File: src/rtl/div_share_ctrl.sv
// Shared radix-2 restoring divider with round-robin thread arbitration; DIV_ZERO_BYPASS_EN skips CALC for b==0.
// Latency: rsp_valid seen at acceptance edge +XLEN+2 (+2 for bypassed divide-by-zero); II = XLEN+3.
// Backpressure: result held in DONE until rsp_ready; no grants issued while busy.
module div_share_ctrl #(
    parameter int NUM_Threads = 4,
    parameter int XLEN        = 32
) (
    input  logic                            clk,
    input  logic                            rst,
    input  logic [NUM_Threads-1:0]          req_valid,
    input  logic [2*NUM_Threads-1:0]        req_op,
    input  logic [XLEN*NUM_Threads-1:0]     req_a,
    input  logic [XLEN*NUM_Threads-1:0]     req_b,
    output logic [NUM_Threads-1:0]          req_ready,
    output logic                            busy,
    output logic                            rsp_valid,
    output logic [$clog2(NUM_Threads)-1:0]  rsp_tid,
    output logic [XLEN-1:0]                 rsp_data,
    input  logic                            rsp_ready
);

    localparam int TW = $clog2(NUM_Threads);
    localparam int CW = $clog2(XLEN + 1);

    typedef enum logic [1:0] {IDLE, CALC, FIXUP, DONE} state_t;

    state_t          state;
    logic [TW-1:0]   last_tid;
    logic [TW-1:0]   cur_tid;
    logic            op_rem;
    logic            q_neg;
    logic            r_neg;
    logic            b_zero;
    logic [XLEN-1:0] divisor;
    logic [XLEN-1:0] quo;
    logic [XLEN-1:0] rem;
    logic [CW-1:0]   cnt;

    // Round-robin search starting just after the last accepted thread
    logic [TW-1:0] cand;
    logic [TW-1:0] grant_idx;
    logic          grant_any;

    always_comb begin
        cand      = '0;
        grant_idx = '0;
        grant_any = 1'b0;
        for (int i = 1; i <= NUM_Threads; i++) begin
            cand = last_tid + TW'(i);
            if (!grant_any && req_valid[cand]) begin
                grant_any = 1'b1;
                grant_idx = cand;
            end
        end
    end

    // Grant is suppressed while reset is held so nothing looks accepted during reset
    always_comb begin
        req_ready = '0;
        if (state == IDLE && grant_any && !rst)
            req_ready[grant_idx] = 1'b1;
    end

    assign busy = (state != IDLE);

    // Winner's request, converted to magnitudes for the unsigned core
    logic [1:0]      sel_op;
    logic [XLEN-1:0] sel_a;
    logic [XLEN-1:0] sel_b;
    logic            sel_signed;
    logic            a_neg;
    logic            b_neg;
    logic [XLEN-1:0] a_mag;
    logic [XLEN-1:0] b_mag;

    always_comb begin
        sel_op     = req_op[grant_idx*2 +: 2];
        sel_a      = req_a[grant_idx*XLEN +: XLEN];
        sel_b      = req_b[grant_idx*XLEN +: XLEN];
        sel_signed = ~sel_op[0];
        a_neg      = sel_signed & sel_a[XLEN-1];
        b_neg      = sel_signed & sel_b[XLEN-1];
        a_mag      = a_neg ? -sel_a : sel_a;
        b_mag      = b_neg ? -sel_b : sel_b;
    end

    // One restoring step: the shifted partial remainder is XLEN+1 bits wide
    logic [XLEN:0] r_sh;
    logic [XLEN:0] r_sub;
    logic          geq;

    always_comb begin
        r_sh  = {rem, quo[XLEN-1]};
        r_sub = r_sh - {1'b0, divisor};
        geq   = ~r_sub[XLEN];
    end

    // Sign fix-up; divide-by-zero forces an all-ones quotient regardless of sign
    logic [XLEN-1:0] q_res;
    logic [XLEN-1:0] r_res;

    always_comb begin
        q_res = b_zero ? {XLEN{1'b1}} : (q_neg ? -quo : quo);
        r_res = r_neg ? -rem : rem;
    end

    always_ff @(posedge clk or posedge rst) begin
        if (rst) begin
            state     <= IDLE;
            last_tid  <= TW'(NUM_Threads - 1);
            cur_tid   <= '0;
            op_rem    <= 1'b0;
            q_neg     <= 1'b0;
            r_neg     <= 1'b0;
            b_zero    <= 1'b0;
            divisor   <= '0;
            quo       <= '0;
            rem       <= '0;
            cnt       <= '0;
            rsp_valid <= 1'b0;
            rsp_tid   <= '0;
            rsp_data  <= '0;
        end else begin
            case (state)
                IDLE: begin
                    if (grant_any) begin
                        cur_tid  <= grant_idx;
                        last_tid <= grant_idx;
                        op_rem   <= sel_op[1];
                        q_neg    <= a_neg ^ b_neg;
                        r_neg    <= a_neg;
                        b_zero   <= (sel_b == '0);
                        divisor  <= b_mag;
                        quo      <= a_mag;
                        cnt      <= CW'(XLEN);
`ifdef DIV_ZERO_BYPASS_EN
                        // With b==0 the remainder is just |a|; go straight to sign fix-up
                        if (sel_b == '0) begin
                            rem   <= a_mag;
                            state <= FIXUP;
                        end else begin
                            rem   <= '0;
                            state <= CALC;
                        end
`else
                        rem      <= '0;
                        state    <= CALC;
`endif
                    end
                end
                CALC: begin
                    quo <= {quo[XLEN-2:0], geq};
                    rem <= geq ? r_sub[XLEN-1:0] : r_sh[XLEN-1:0];
                    cnt <= cnt - CW'(1);
                    if (cnt == CW'(1))
                        state <= FIXUP;
                end
                FIXUP: begin
                    rsp_data  <= op_rem ? r_res : q_res;
                    rsp_tid   <= cur_tid;
                    rsp_valid <= 1'b1;
                    state     <= DONE;
                end
                DONE: begin
                    if (rsp_ready) begin
                        rsp_valid <= 1'b0;
                        state     <= IDLE;
                    end
                end
                default: state <= IDLE;
            endcase
        end
    end

endmodule

File: config.mk
export PLATFORM = asap7
export DESIGN_NAME = div_share_ctrl
export DESIGN_NICKNAME = d
export VERILOG_FILES = /design/src/rtl/div_share_ctrl.sv
export SDC_FILE = /design/constraint.sdc
export NUM_CORES = 1
export LEC_CHECK = 0
export BUFFER_PORTS_ARGS = -buffer_cell BUFx3_ASAP7_75t_R
export CORE_MARGIN = 1.2
export CORE_UTILIZATION = 35
export CORNER = BC
export DETAILED_ROUTE_END_ITERATION = 7
export SETUP_SLACK_MARGIN = 50.0
export SLEW_MARGIN = 20
export SYNTH_ARGS = -nofsm -noshare
export SYNTH_HDL_FRONTEND = slang
export SYNTH_SLANG_ARGS = --single-unit
File: constraint.sdc
# times in ps, capacitances in fF
create_clock -name clk -period 1015 [get_ports clk]
set_input_delay 304.5 -clock clk [delete_from_list [all_inputs] [get_ports clk]]
set_output_delay 304.5 -clock clk [all_outputs]
set_load 2 [all_outputs]
# Word-level counts from Yosys, hierarchy flattened
# Index checks and enable logic that the tools add are counted.
# totals
regBits,147
elab_cells,101
# classes
addsub,9
magnitude_cmp,6
eq_ne,7
shift,3
n_mux,38
bitwise_logic,5
reduce_logical,19
# op_table
op,n
32-bit 2-to-1 mux,9
128-bit by 8-bit indexed part select with 32-bit output,2
32-bit negator,4
32-bit one-hot mux with 2 select lines,2
33-bit by 32-bit subtractor with 33-bit output,1
32-bit logical NOT,1
2-bit by 3-bit less-than comparator with 1-bit output (second input constant),5
2-bit 2-to-1 mux,7
6-bit one-hot mux with 2 select lines,1
1-bit 2-to-1 mux,10
1-bit binary-select mux with 2-bit select,4
2-bit one-hot mux with 4 select lines,1
8-bit by 4-bit indexed part select with 2-bit output,1
6-bit by 1-bit == test with 1-bit output (second input constant),1
1-bit logical AND,6
6-bit 2-to-1 mux,1
2-bit != test (second input constant),3
2-bit AND reduction,3
2-bit nonzero test,3
6-bit by 1-bit subtractor with 6-bit output (second input constant),1
2-bit adder (second input constant),2
2-bit == test (second input constant),2
1-bit logical NOT,4
4-bit 2-to-1 mux,1
other kinds (10),12

# Logic depth before layout (Yosys ltp)
# Gate-level depths: netlist (run 1).
# logic_depth
depth_word,19
mapped_depth,15
ltp_nobuf,13

# Worst setup path before layout (run 1)
# OpenSTA, ideal clock, no wires.
# synth_timing
path_type,input -> output
from,in rst
to,out req_ready[1]
arrival_ps,704.4
t_required_ps,710.5
setup_slack_ps,6.1
stages,2
n_path_buf,0
path_cell_list,INVx1 -> AND4x1
# synth_between
elab_chain_cells,3
# synth_lines
element,line_no,source
start: declaration,9,"input logic rst,"
1-bit logical NOT (no line),n/a,
1-bit logical AND,60,if (state == IDLE && grant_any && !rst)
4-bit 2-to-1 mux,60,
end: declaration,14,"output logic [NUM_Threads-1:0] req_ready,"
# No other way between the ends.

# Final worst setup path (run 1)
# layout_timing
from,in req_valid[3]
to,out req_ready[0]
# layout_between
elab_chain_cells,17
word_cells_on_any_way,30
# layout_lines
element,line_no,source
start: declaration,10,"input logic [NUM_Threads-1:0] req_valid,"
1-bit binary-select mux with 2-bit select,50,if (!grant_any && req_valid[cand]) begin
1-bit 2-to-1 mux (implied by the code),50,
1-bit 2-to-1 mux,50,
1-bit logical NOT,50,
1-bit logical AND,50,
1-bit 2-to-1 mux,50,
1-bit logical NOT,50,
1-bit logical AND,50,
1-bit 2-to-1 mux,50,
1-bit logical NOT,50,
1-bit logical AND,50,
2-bit 2-to-1 mux,50,
2-bit by 3-bit less-than comparator with 1-bit output (implied by the code) / 2-bit by 1-bit >= comparator with 1-bit output (equally long branches),61,req_ready[grant_idx] = 1'b1;
1-bit logical AND (implied by the code),61,
1-bit 2-to-1 mux (implied by the code),61,
1-bit demux with 2-bit select,61,
4-bit 2-to-1 mux (*),60,
# Mark *: on every way between the ends. The rest lies on a longest branch, timed or not. The select of a mux whose other input is x is not followed.

==> results.json, run 1 <==
{
  "finClkSkew_ps": 10.67,
  "start_kind": "input port",
  "dr.pass1.iters": 4,
  "holdBufCountCts": 0,
  "yosysWarnings": 1,
  "rsz0062_at_grt": "no",
  "io_pins": 311,
  "clock-root-buffer": "BUFx8",
  "area_growth_pct": 17.80,
  "r2r_start": "last_tid[1]$_DFFE_PP1P_",
  "fp.dieH_um": 27.29,
  "grt_pass1_wl_mm": 9.320,
  "path_clk_slew_ps": 10,
  "powerDensity_nw_per_um2": 11270,
  "endpoint_kind": "output pin",
  "grt_max_degree": 133,
  "cp_max_fo": 33,
  "slew_headroom_pct": 25.23,
  "worstMarginPinSlew_ps": 239.3,
  "post_cts_resized": 0,
  "post-route-drc-count": 0,
  "start_util_pct": 35.53,
  "hold_class": "reg2reg",
  "cts_buffers": 17,
  "io_buffers": 310,
  "final_core_util_pct": 41.86,
  "syn_avg_cell_area_um2": 0.1234,
  "wl_per_cell_um": 2.720,
  "die_w_um": 27.29,
  "clkLatencyLatePin_ps": 64,
  "max_cap_violations": 0,
  "cts_setup_buffers": 0,
  "setup_viol": 0,
  "cts_tree": "built",
  "rr_worst_depth": 12,
  "synth_cells": 1757,
  "finalHoldViolCount": 0,
  "setup.worst_path.class": "in2out",
  "rows": 91,
  "fmax_mhz": 1182,
  "reg2reg_to": "divisor[21]$_DFFE_PP0P_",
  "fillers": 3078,
  "fin_nets": 2388,
  "drt_iter0_drc": 578,
  "slew_violations": 0,
  "placeableCoreArea_um2": 610.3,
  "status": "complete, no violations",
  "grt_pass1_vias": 16490,
  "cts_buffer_depth": 2,
  "synthesis.area_um2": 216.9,
  "crit_required_ps": 711,
  "ff2ff_setup_slack_ps": 473,
  "ys_ff_latch": 147,
  "min_to": "rsp_data[0]$_DFFE_PP0P_",
  "hpwl_mm": 5.020,
  "die-area_um2": 744.8,
  "track_usage_pct": 9.969,
  "hold_path_depth": 1,
  "ys_types": 43,
  "globalplace.congestion": 0.5779,
  "synth_area_leaders": "DFFASRHQNx1 26%, AND3x1 10%, XNOR2x2 9.4%, AO21x1 7.2%, AND2x2 4.6%",
  "min_from": "rsp_data[0]$_DFFE_PP0P_",
  "n_antenna_cell": 0,
  "timing.setup.tns_ps": 0,
  "period_needed_ps": 845.7,
  "yosysSeqAreaShare_pct": 25.70,
  "detail_route.wirelength_mm": 6.287,
  "netlist.area_leader.share_pct": 25.70,
  "finalCritPeriodShare_pct": 83.32,
  "via_per_inst": 7.842,
  "cp.arrival_ps": 541,
  "clkSinkCount": 147,
  "synth_area_leader_cell": "DFFASRHQNx1",
  "leakagePower_nw": 161.3,
  "cts-htree-levels": 4,
  "grt-ovfl-total": 0,
  "drive_above_1_share_pct": 40.02,
  "vias": 18122,
  "drt.antenna.violating_nets": 0,
  "vdd.ir_drop.worst_mv": 2.759
}
## power breakdown
| group | internal [W] | switching, W | leakage, nW |
|---|---|---|---|
| Sequential | 0.000379 | 0.000181 | 16.9 |
| Combinational | 0.00112 | 0.000928 | 138 |
| Clock | 0.000164 | 0.000110 | 6.46 |
## worst max-delay path: stages
cell     delay [ps]
BUFx3            14
OR4x1            39
OA21x2           67
NAND2x2          54
OR4x1            20
INVx1             6
BUFx3            14
## registers in the layout, indices dropped and copies added (netlist names), 2 cells and up
signal	cells
cnt	6
cur_tid	2
divisor	32
last_tid	2
quo	32
rem	32
rsp_data	32
rsp_tid	2
state	2
## cell usage in the layout, fill, tap and decap left out, drive strengths merged, types with 38 or more instances in the layout
| master | count |
|---|---|
| AND2 | 114 |
| AND3 | 254 |
| AO21 | 179 |
| BUF | 345 |
| DFFASRHQN | 147 |
| INV | 135 |
| NAND2 | 58 |
| OA21 | 90 |
| OA211 | 40 |
| OAI21 | 41 |
| OR2 | 44 |
| OR3 | 67 |
| OR4 | 78 |
| TIEHI | 147 |
| XNOR2 | 128 |
| XOR2 | 38 |
## layout make-up
type                            instances  area (µm²)  area share, %
Inverter                              122       5.365          2.100
Timing Repair Buffer                  327       29.77          11.65
Multi-Input combinational cell       1354       145.9          57.12
Tie cell                              147       6.430          2.517
Tap cell                              182       5.307          2.077
Clock buffer                           18       5.482          2.146
Clock inverter                         14       1.458         0.5707
Sequential cell                       147       55.72          21.81
## kinds of logic after synthesis
family,after synthesis,synth area share (%)
other,1,0.02017
AND/OR/NAND/NOR,699,29.86
AO/OA/AOI/OAI,466,23.69
adder cells (fa/ha/maj),23,1.425
buffers and inverters,255,7.026
flip-flops,147,25.70
XOR/XNOR,166,12.28
## synth_stat cells (all sizes together)
cell	n
NOR3	1
OA211	40
MAJ	22
OR4	78
NAND3	25
AOI211	5
AO31	1
XOR2	38
BUF	133
AOI21	20
AND2	114
AO221	12
AO32	31
AND4	16
OR2	44
NOR2	31
XNOR2	128
AO211	4
OAI21	41
OA222	1
OR5	8
AO222	1
AND5	3
FA	1
OA31	6
NAND2	58
AOI221	12
OAI22	10
TIEHI	1
INV	122
AO21	179
DFFASRHQN	147
OA21	90
AND3	254
AO22	9
AOI22	4
OR3	67
## worst max-delay path by stage
stage	startpoint	slack (ps)	cells past startpoint	to
final	req_valid[3]	169	7	req_ready[0]
after global routing	req_valid[3]	169	7	req_ready[0]
after CTS	req_valid[3]	179	7	req_ready[0]
after detailed placement	req_valid[3]	181	7	req_ready[0]
after global placement	req_valid[3]	181	7	req_ready[2]
after floorplan	rst	188	2	req_ready[1]
## layer usage
| layer | GRT usage (%) | wire length, µm | vias up |
|---|---|---|---|
| M1 | - | - | 6845 |
| M2 | 22.29 | 2407 | 9958 |
| M3 | 19.08 | 2894 | 1169 |
| M4 | 4.921 | 758 | 150 |
| M5 | 2.669 | 225 | 0 |
| M6 | 0 | 0 | 0 |
| M7 | 0 | 0 | - |
## stage by stage
stage	std cells	cell area, µm²	total power, W	hold WS, ps	worst slack (ps)
6_report	2311	255.5	0.002879	38.43	169.3
5_1_grt	2311	255.5	0.002978	39.22	169.3
3_3_place_gp	2275	247.2	0.002559	38.56	181.0
2_1_floorplan	1903	223.3	0.002338	36.90	187.7
3_5_place_dp	2275	247.2	0.002577	38.44	180.7
4_1_cts	2307	254.2	0.002855	38.63	179.3
Power figures use the tool's default switching activity.
==> run 2: changes to the inputs <==
--- a/config.mk
+++ b/config.mk
@@ -5,6 +5,7 @@
 export SDC_FILE = /design/constraint.sdc
 export NUM_CORES = 1
 export LEC_CHECK = 0
+export ABC_AREA = 1
 export BUFFER_PORTS_ARGS = -buffer_cell BUFx3_ASAP7_75t_R
 export CORE_MARGIN = 1.2
 export CORE_UTILIZATION = 35
==> constraint.sdc (replaced) <==
# times in ps, capacitances in fF
create_clock -name clk -period 730 [get_ports clk]
set_input_delay 219 -clock clk [delete_from_list [all_inputs] [get_ports clk]]
set_output_delay 219 -clock clk [all_outputs]
set_load 2 [all_outputs]
==> run 2 against run 1 <==
Net effect: hold slack improved by 1.6 ps; critical endpoint unchanged; die area rose by 27%; synthesized cell count rose by 41%; global-route usage fell by 0.070 points; via count rose by 26%; register-to-register slack got worse by 310 ps; sequential cell count did not move; clock skew rose by 3.1 ps; non-clock buffer count rose by 19; largest cell class unchanged; first-iteration DRC count fell by 28%; sequential share of layout area fell by 4.3 points.
==> results.json, run 2 <==
{
  "ys.flop_type": "DFFASRHQNx1",
  "cp_max_fo": 10,
  "rows": 104,
  "hold_class": "reg2reg",
  "drt.antenna.violating_nets": 0,
  "grt-ovfl-total": 0,
  "hpwl_mm": 6.420,
  "crit_required_ps": 511,
  "cts_buffer_depth": 2,
  "max_cap_violations": 0,
  "hold_path_depth": 1,
  "path_clk_slew_ps": 10,
  "io_pins": 311,
  "grt_max_degree": 75,
  "holdBufCountCts": 0,
  "placed_cell_area_um2": 311.2,
  "ys_async_sr_fraction_pct": 100.0,
  "finalCritPeriodShare_pct": 91.36,
  "post-route-drc-count": 0,
  "cts_buffers": 17,
  "start_util_pct": 35.39,
  "die-area_um2": 943.4,
  "fin_ws_ps": 63.05,
  "synth_area_leader_cell": "DFFASRHQNx1",
  "start_kind": "input port",
  "ys_types": 47,
  "pre_cts_ws_ps": 62.47,
  "period_needed_ps": 666.9,
  "via_per_inst": 7.363,
  "finClkSkew_ps": 13.74,
  "rsz0062_at_grt": "no",
  "area_growth_pct": 13.69,
  "dr.pass1.iters": 4,
  "drive_above_1_share_pct": 26.24,
  "endpoint_kind": "output pin",
  "rr_worst_depth": 17,
  "worstMarginPinSlew_ps": 234.1,
  "finalHoldViolCount": 0,
  "yosysWarnings": 1,
  "synth_cells": 2476,
  "clock-root-buffer": "BUFx8",
  "slew_violations": 0,
  "timing.setup.tns_ps": 0,
  "dr_wl_m3_mm": 3.715,
  "post_cts_resized": 0,
  "fp.dieH_um": 30.72,
  "setup_viol": 0,
  "synth_common_cells": "336 x NAND2x1, 307 x NOR2x1, 246 x AO21x1, 239 x INVx1, 229 x OAI21x1",
  "final_cell_mix": "336 x NAND2x1, 336 x BUFx3, 306 x NOR2x1",
  "dr_wl_m4_um": 756,
  "netlist.area_leader.share_pct": 19.86,
  "placeableCoreArea_um2": 793.0,
  "final_core_util_pct": 40.23,
  "track_usage_pct": 9.900,
  "grt_pass1_vias": 20934,
  "wl_per_cell_um": 2.526,
  "cp.arrival_ps": 448,
  "yosysSeqAreaShare_pct": 19.86,
  "design_area_um2": 319.0,
  "clkSinkCount": 147,
  "synthesis.area_um2": 280.6,
  "syn_avg_cell_area_um2": 0.1133,
  "cts_tree": "built",
  "die_w_um": 30.72,
  "m2_length_mm": 3.157,
  "vias": 22824,
  "ys_ff_latch": 147,
  "synth.most_common_cell": "NAND2x1",
  "io_buffers": 310,
  "drt_iter0_drc": 417,
  "cts-htree-levels": 4,
  "clkLatencyLatePin_ps": 69,
  "synth_area_leaders": "DFFASRHQNx1 20%, NAND2x1 10%, NOR2x1 9.6%, OAI21x1 9.5%, AO21x1 7.7%",
  "cts_setup_buffers": 0,
  "globalplace.congestion": 0.5921,
  "n_antenna_cell": 0,
  "slew_headroom_pct": 26.84,
  "fin_nets": 3098,
  "grt_pass1_wl_mm": 11.77,
  "fmax_mhz": 1499,
  "status": "complete, no violations",
  "setup.worst_path.class": "in2out",
  "detail_route.wirelength_mm": 7.831
}
run 2: final cells by class:
class	count	area (µm²)
clock buffer	20	5.890
clock inverter	12	1.575
fill	4108	474.0
inverter	249	11.23
multi-input combinational	1918	199.6
sequential	147	55.72
tap	261	7.611
tie	147	6.430
timing repair buffer	346	30.97
run 2: worst paths after layout:
path                                          start  slack, ps                       end
hold / removal             rsp_data[13]$_DFFE_PP0P_         40  rsp_data[13]$_DFFE_PP0P_
setup / recovery                       req_valid[0]         63              req_ready[0]
max in group asynchronous                       rst        410   last_tid[1]$_DFFE_PP1P_
setup reg to reg            last_tid[0]$_DFFE_PP1P_        160       quo[13]$_DFFE_PP0P_
min in group asynchronous                       rst        181   divisor[20]$_DFFE_PP0P_
hold reg to reg            rsp_data[13]$_DFFE_PP0P_         40  rsp_data[13]$_DFFE_PP0P_
run 2: kinds of logic (layout without fill, tap and decap cells):
group                      count (synthesis)  count (layout)  synth area share [%]
and+or+nand+nor                          979             979                 32.19
AOI/OAI and AO/OA                        810             810                 31.56
buffers and inverters                    410             627                 9.020
DFF                                      147             147                 19.86
xor gates and xnor gates                 125             125                 7.149
adders and majority gates                  4               4                0.2130
other                                      1             147               0.01559
run 2: metal layers:
| metal | global-route usage [%] | vias to the layer above | part of all wire [%] |
|---|---|---|---|
| M6 | 0 | 0 | 0 |
| M3 | 19.47 | 1231 | 47 |
| M1 | - | 8696 | - |
| M4 | 3.611 | 171 | 9.7 |
| M2 | 23.30 | 12726 | 40 |
| M7 | 0 | - | 0 |
| M5 | 1.812 | 0 | 2.6 |
run 2: stage by stage:
| step | cells | hold slack (ps) |
|---|---|---|
| after floorplan | 2622 | 36.91 |
| after global placement | 3066 | 40.12 |
| after detailed placement | 3066 | 40.30 |
| after CTS | 3098 | 40.46 |
| after global routing | 3100 | 40.92 |
| final | 3100 | 39.99 |
run 2: critical path, cell delays in order:
cell and delay, ps:
BUFx3 13, INVx1 14, NAND2x2 12, NAND2x2 14, NAND2x2 17, NOR2x1 14, NAND2x2 15, NOR2x1 14
NOR2x2 25, NAND2x2 14, INVx2 24, AND3x1 24, BUFx3 14
Power of run 2 is not shown: default switching activity piles up to over one toggle a cycle in this logic, so the estimate is an artifact.
==> run 3: changes to the inputs <==
--- a/config.mk
+++ b/config.mk
@@ -7,10 +7,12 @@
 export LEC_CHECK = 0
 export ABC_AREA = 1
 export BUFFER_PORTS_ARGS = -buffer_cell BUFx3_ASAP7_75t_R
-export CORE_MARGIN = 1.2
+export CORE_ASPECT_RATIO = 1.25
+export CORE_MARGIN = 1
 export CORE_UTILIZATION = 35
 export CORNER = BC
 export DETAILED_ROUTE_END_ITERATION = 7
+export GPL_ROUTABILITY_DRIVEN = 0
 export SETUP_SLACK_MARGIN = 50.0
 export SLEW_MARGIN = 20
 export SYNTH_ARGS = -nofsm -noshare
==> run 3 against run 2 <==
Net effect: cell area increased by 0.32%; hold slack got worse by 1.8 ps; core utilization increased by 0.20 points; highest routed layer unchanged; maximum frequency decreased by 0.33%; clock skew decreased by 5.6 ps; global-route usage increased by 0.21 points; sequential share of layout area decreased by 0.055 points; critical endpoint unchanged; via count decreased by 1.4%; die area decreased by 2.5%; wire length decreased by 0.86%.
==> results.json, run 3 (same netlist as run 2, synthesis figures left out) <==
{
  "status": "complete, no violations",
  "hold_class": "reg2reg",
  "rows": 116,
  "post_cts_resized": 0,
  "clkSinkCount": 147,
  "start_kind": "input port",
  "die-area_um2": 919.7,
  "fin_nets": 3100,
  "dr_wl_m4_um": 693,
  "fillers": 4076,
  "register_area_um2": 55.72,
  "drive_above_1_share_pct": 26.29,
  "period_needed_ps": 669.2,
  "fmax_mhz": 1494,
  "final_cell_mix": "342 x BUFx3, 336 x NAND2x1, 306 x NOR2x1",
  "area_growth_pct": 14.04,
  "finalHoldViolCount": 0,
  "max_cap_violations": 0,
  "final_common_cell": "BUFx3",
  "crit_slowest_cell": "NOR2x2",
  "min_from": "rsp_data[0]$_DFFE_PP0P_",
  "grt_max_degree": 74,
  "setup.worst_path.class": "in2out",
  "finClkSkew_ps": 8.117,
  "io_pins": 311,
  "setup_viol": 0,
  "rsz0062_at_grt": "no",
  "cts-htree-levels": 4,
  "slew_headroom_pct": 29.83,
  "drt_iter0_drc": 344,
  "cts_buffer_depth": 2,
  "wl_per_cell_um": 2.479,
  "max_stage_delay_ps": 26,
  "worstMarginPinSlew_ps": 224.5,
  "crit_buf_inv": 4,
  "clock-root-buffer": "BUFx8",
  "m2_length_mm": 2.899,
  "die_w_um": 27.33,
  "drt.antenna.violating_nets": 0,
  "timing.setup.tns_ps": 0,
  "cp_max_fo": 10,
  "endpoint_kind": "output pin",
  "cts_setup_buffers": 0,
  "clkLatencyLatePin_ps": 64,
  "path_clk_slew_ps": 13,
  "grt_pass1_vias": 21081,
  "crit_required_ps": 511,
  "r2r_start": "last_tid[0]$_DFFE_PP1P_",
  "placeableCoreArea_um2": 791.5,
  "dr.pass1.iters": 4,
  "cts_tree": "built",
  "hold_ws_ps": 38.15,
  "vias": 22513,
  "cts_buffers": 17,
  "critPathMostFrequentCell": "NAND2x2",
  "holdBufCountCts": 0,
  "fp.dieH_um": 33.66,
  "cp_top_family": "simple AND/OR/NAND/NOR gates",
  "finalCritPeriodShare_pct": 91.67,
  "multi_input_area_um2": 199.6,
  "path_cells": "BUFx3 > INVx1 > NAND2x2 > NAND2x2 > NAND2x2 > NOR2x1 > NAND2x2 > NOR2x1 > NOR2x2 > NAND2x2 > INVx2 > AND3x1 > BUFx3",
  "post-route-drc-count": 0,
  "dr_wl_m3_mm": 4.016,
  "n_antenna_cell": 0,
  "track_usage_pct": 10.11,
  "hpwl_mm": 6.413,
  "critPathLaunch": "req_valid[0]",
  "slew_violations": 0,
  "io_buffers": 310,
  "detail_route.wirelength_mm": 7.764,
  "grt_pass1_wl_mm": 11.81,
  "cp.arrival_ps": 450,
  "grt-ovfl-total": 0,
  "via_per_inst": 7.188,
  "start_util_pct": 35.45
}
## run 3: changes by cell type in the layout (fill, tap and decap cells not counted)
cell	previous run	this run
INVx5	6	7
BUFx12	1	2
CKINVDCx6p67	1	3
BUFx3	336	342
BUFx8	3	1
CKINVDCx5p33	1	0
INVx3	7	5
INVx4	2	3
BUFx6f	8	6
BUFx10	2	0
## run 3: final timing paths
| check | end | slack (ps) | depth (start not counted) |
|---|---|---|---|
| max in group asynchronous | last_tid[1]$_DFFE_PP1P_ | 385 | 4 |
| max | req_ready[0] | 61 | 13 |
| min in group asynchronous | divisor[17]$_DFFE_PP0P_ | 195 | 3 |
| max reg2reg | quo[13]$_DFFE_PP0P_ | 161 | 17 |
| min | rsp_data[0]$_DFFE_PP0P_ | 38 | 1 |
| min reg2reg | rsp_data[0]$_DFFE_PP0P_ | 38 | 1 |
## run 3: per-layer routing
layer  track usage, %  share of wire (%)
M2              22.61                 37
M3              21.62                 52
M4              2.971                8.9
M5              1.703                2.0
M6                  0                  0
M7                  0                  0
## run 3: per-stage QoR
stage / util (%) / cell area [µm²] / setup slack (ps) / cells
floorplan: - / 287.0 / 84.33 / 2622
CTS: 40.43 / 320.0 / 62.11 / 3132
global route: 40.43 / 320.0 / 52.99 / 3132
global placement: 39.45 / 312.3 / 65.54 / 3100
finish: 40.43 / 320.0 / 60.82 / 3132
detailed placement: 39.45 / 312.3 / 62.30 / 3100
## run 3: area by class of cell
cell class,instances,share of cell area (%)
multi-input combinational,1918,62.37
sequential,147,17.41
timing repair buffer,348,9.622
inverter,249,3.508
tap,291,2.651
tie,147,2.009
clock buffer,19,1.804
clock inverter,13,0.6241
Power of run 3 is left out for the same reason.
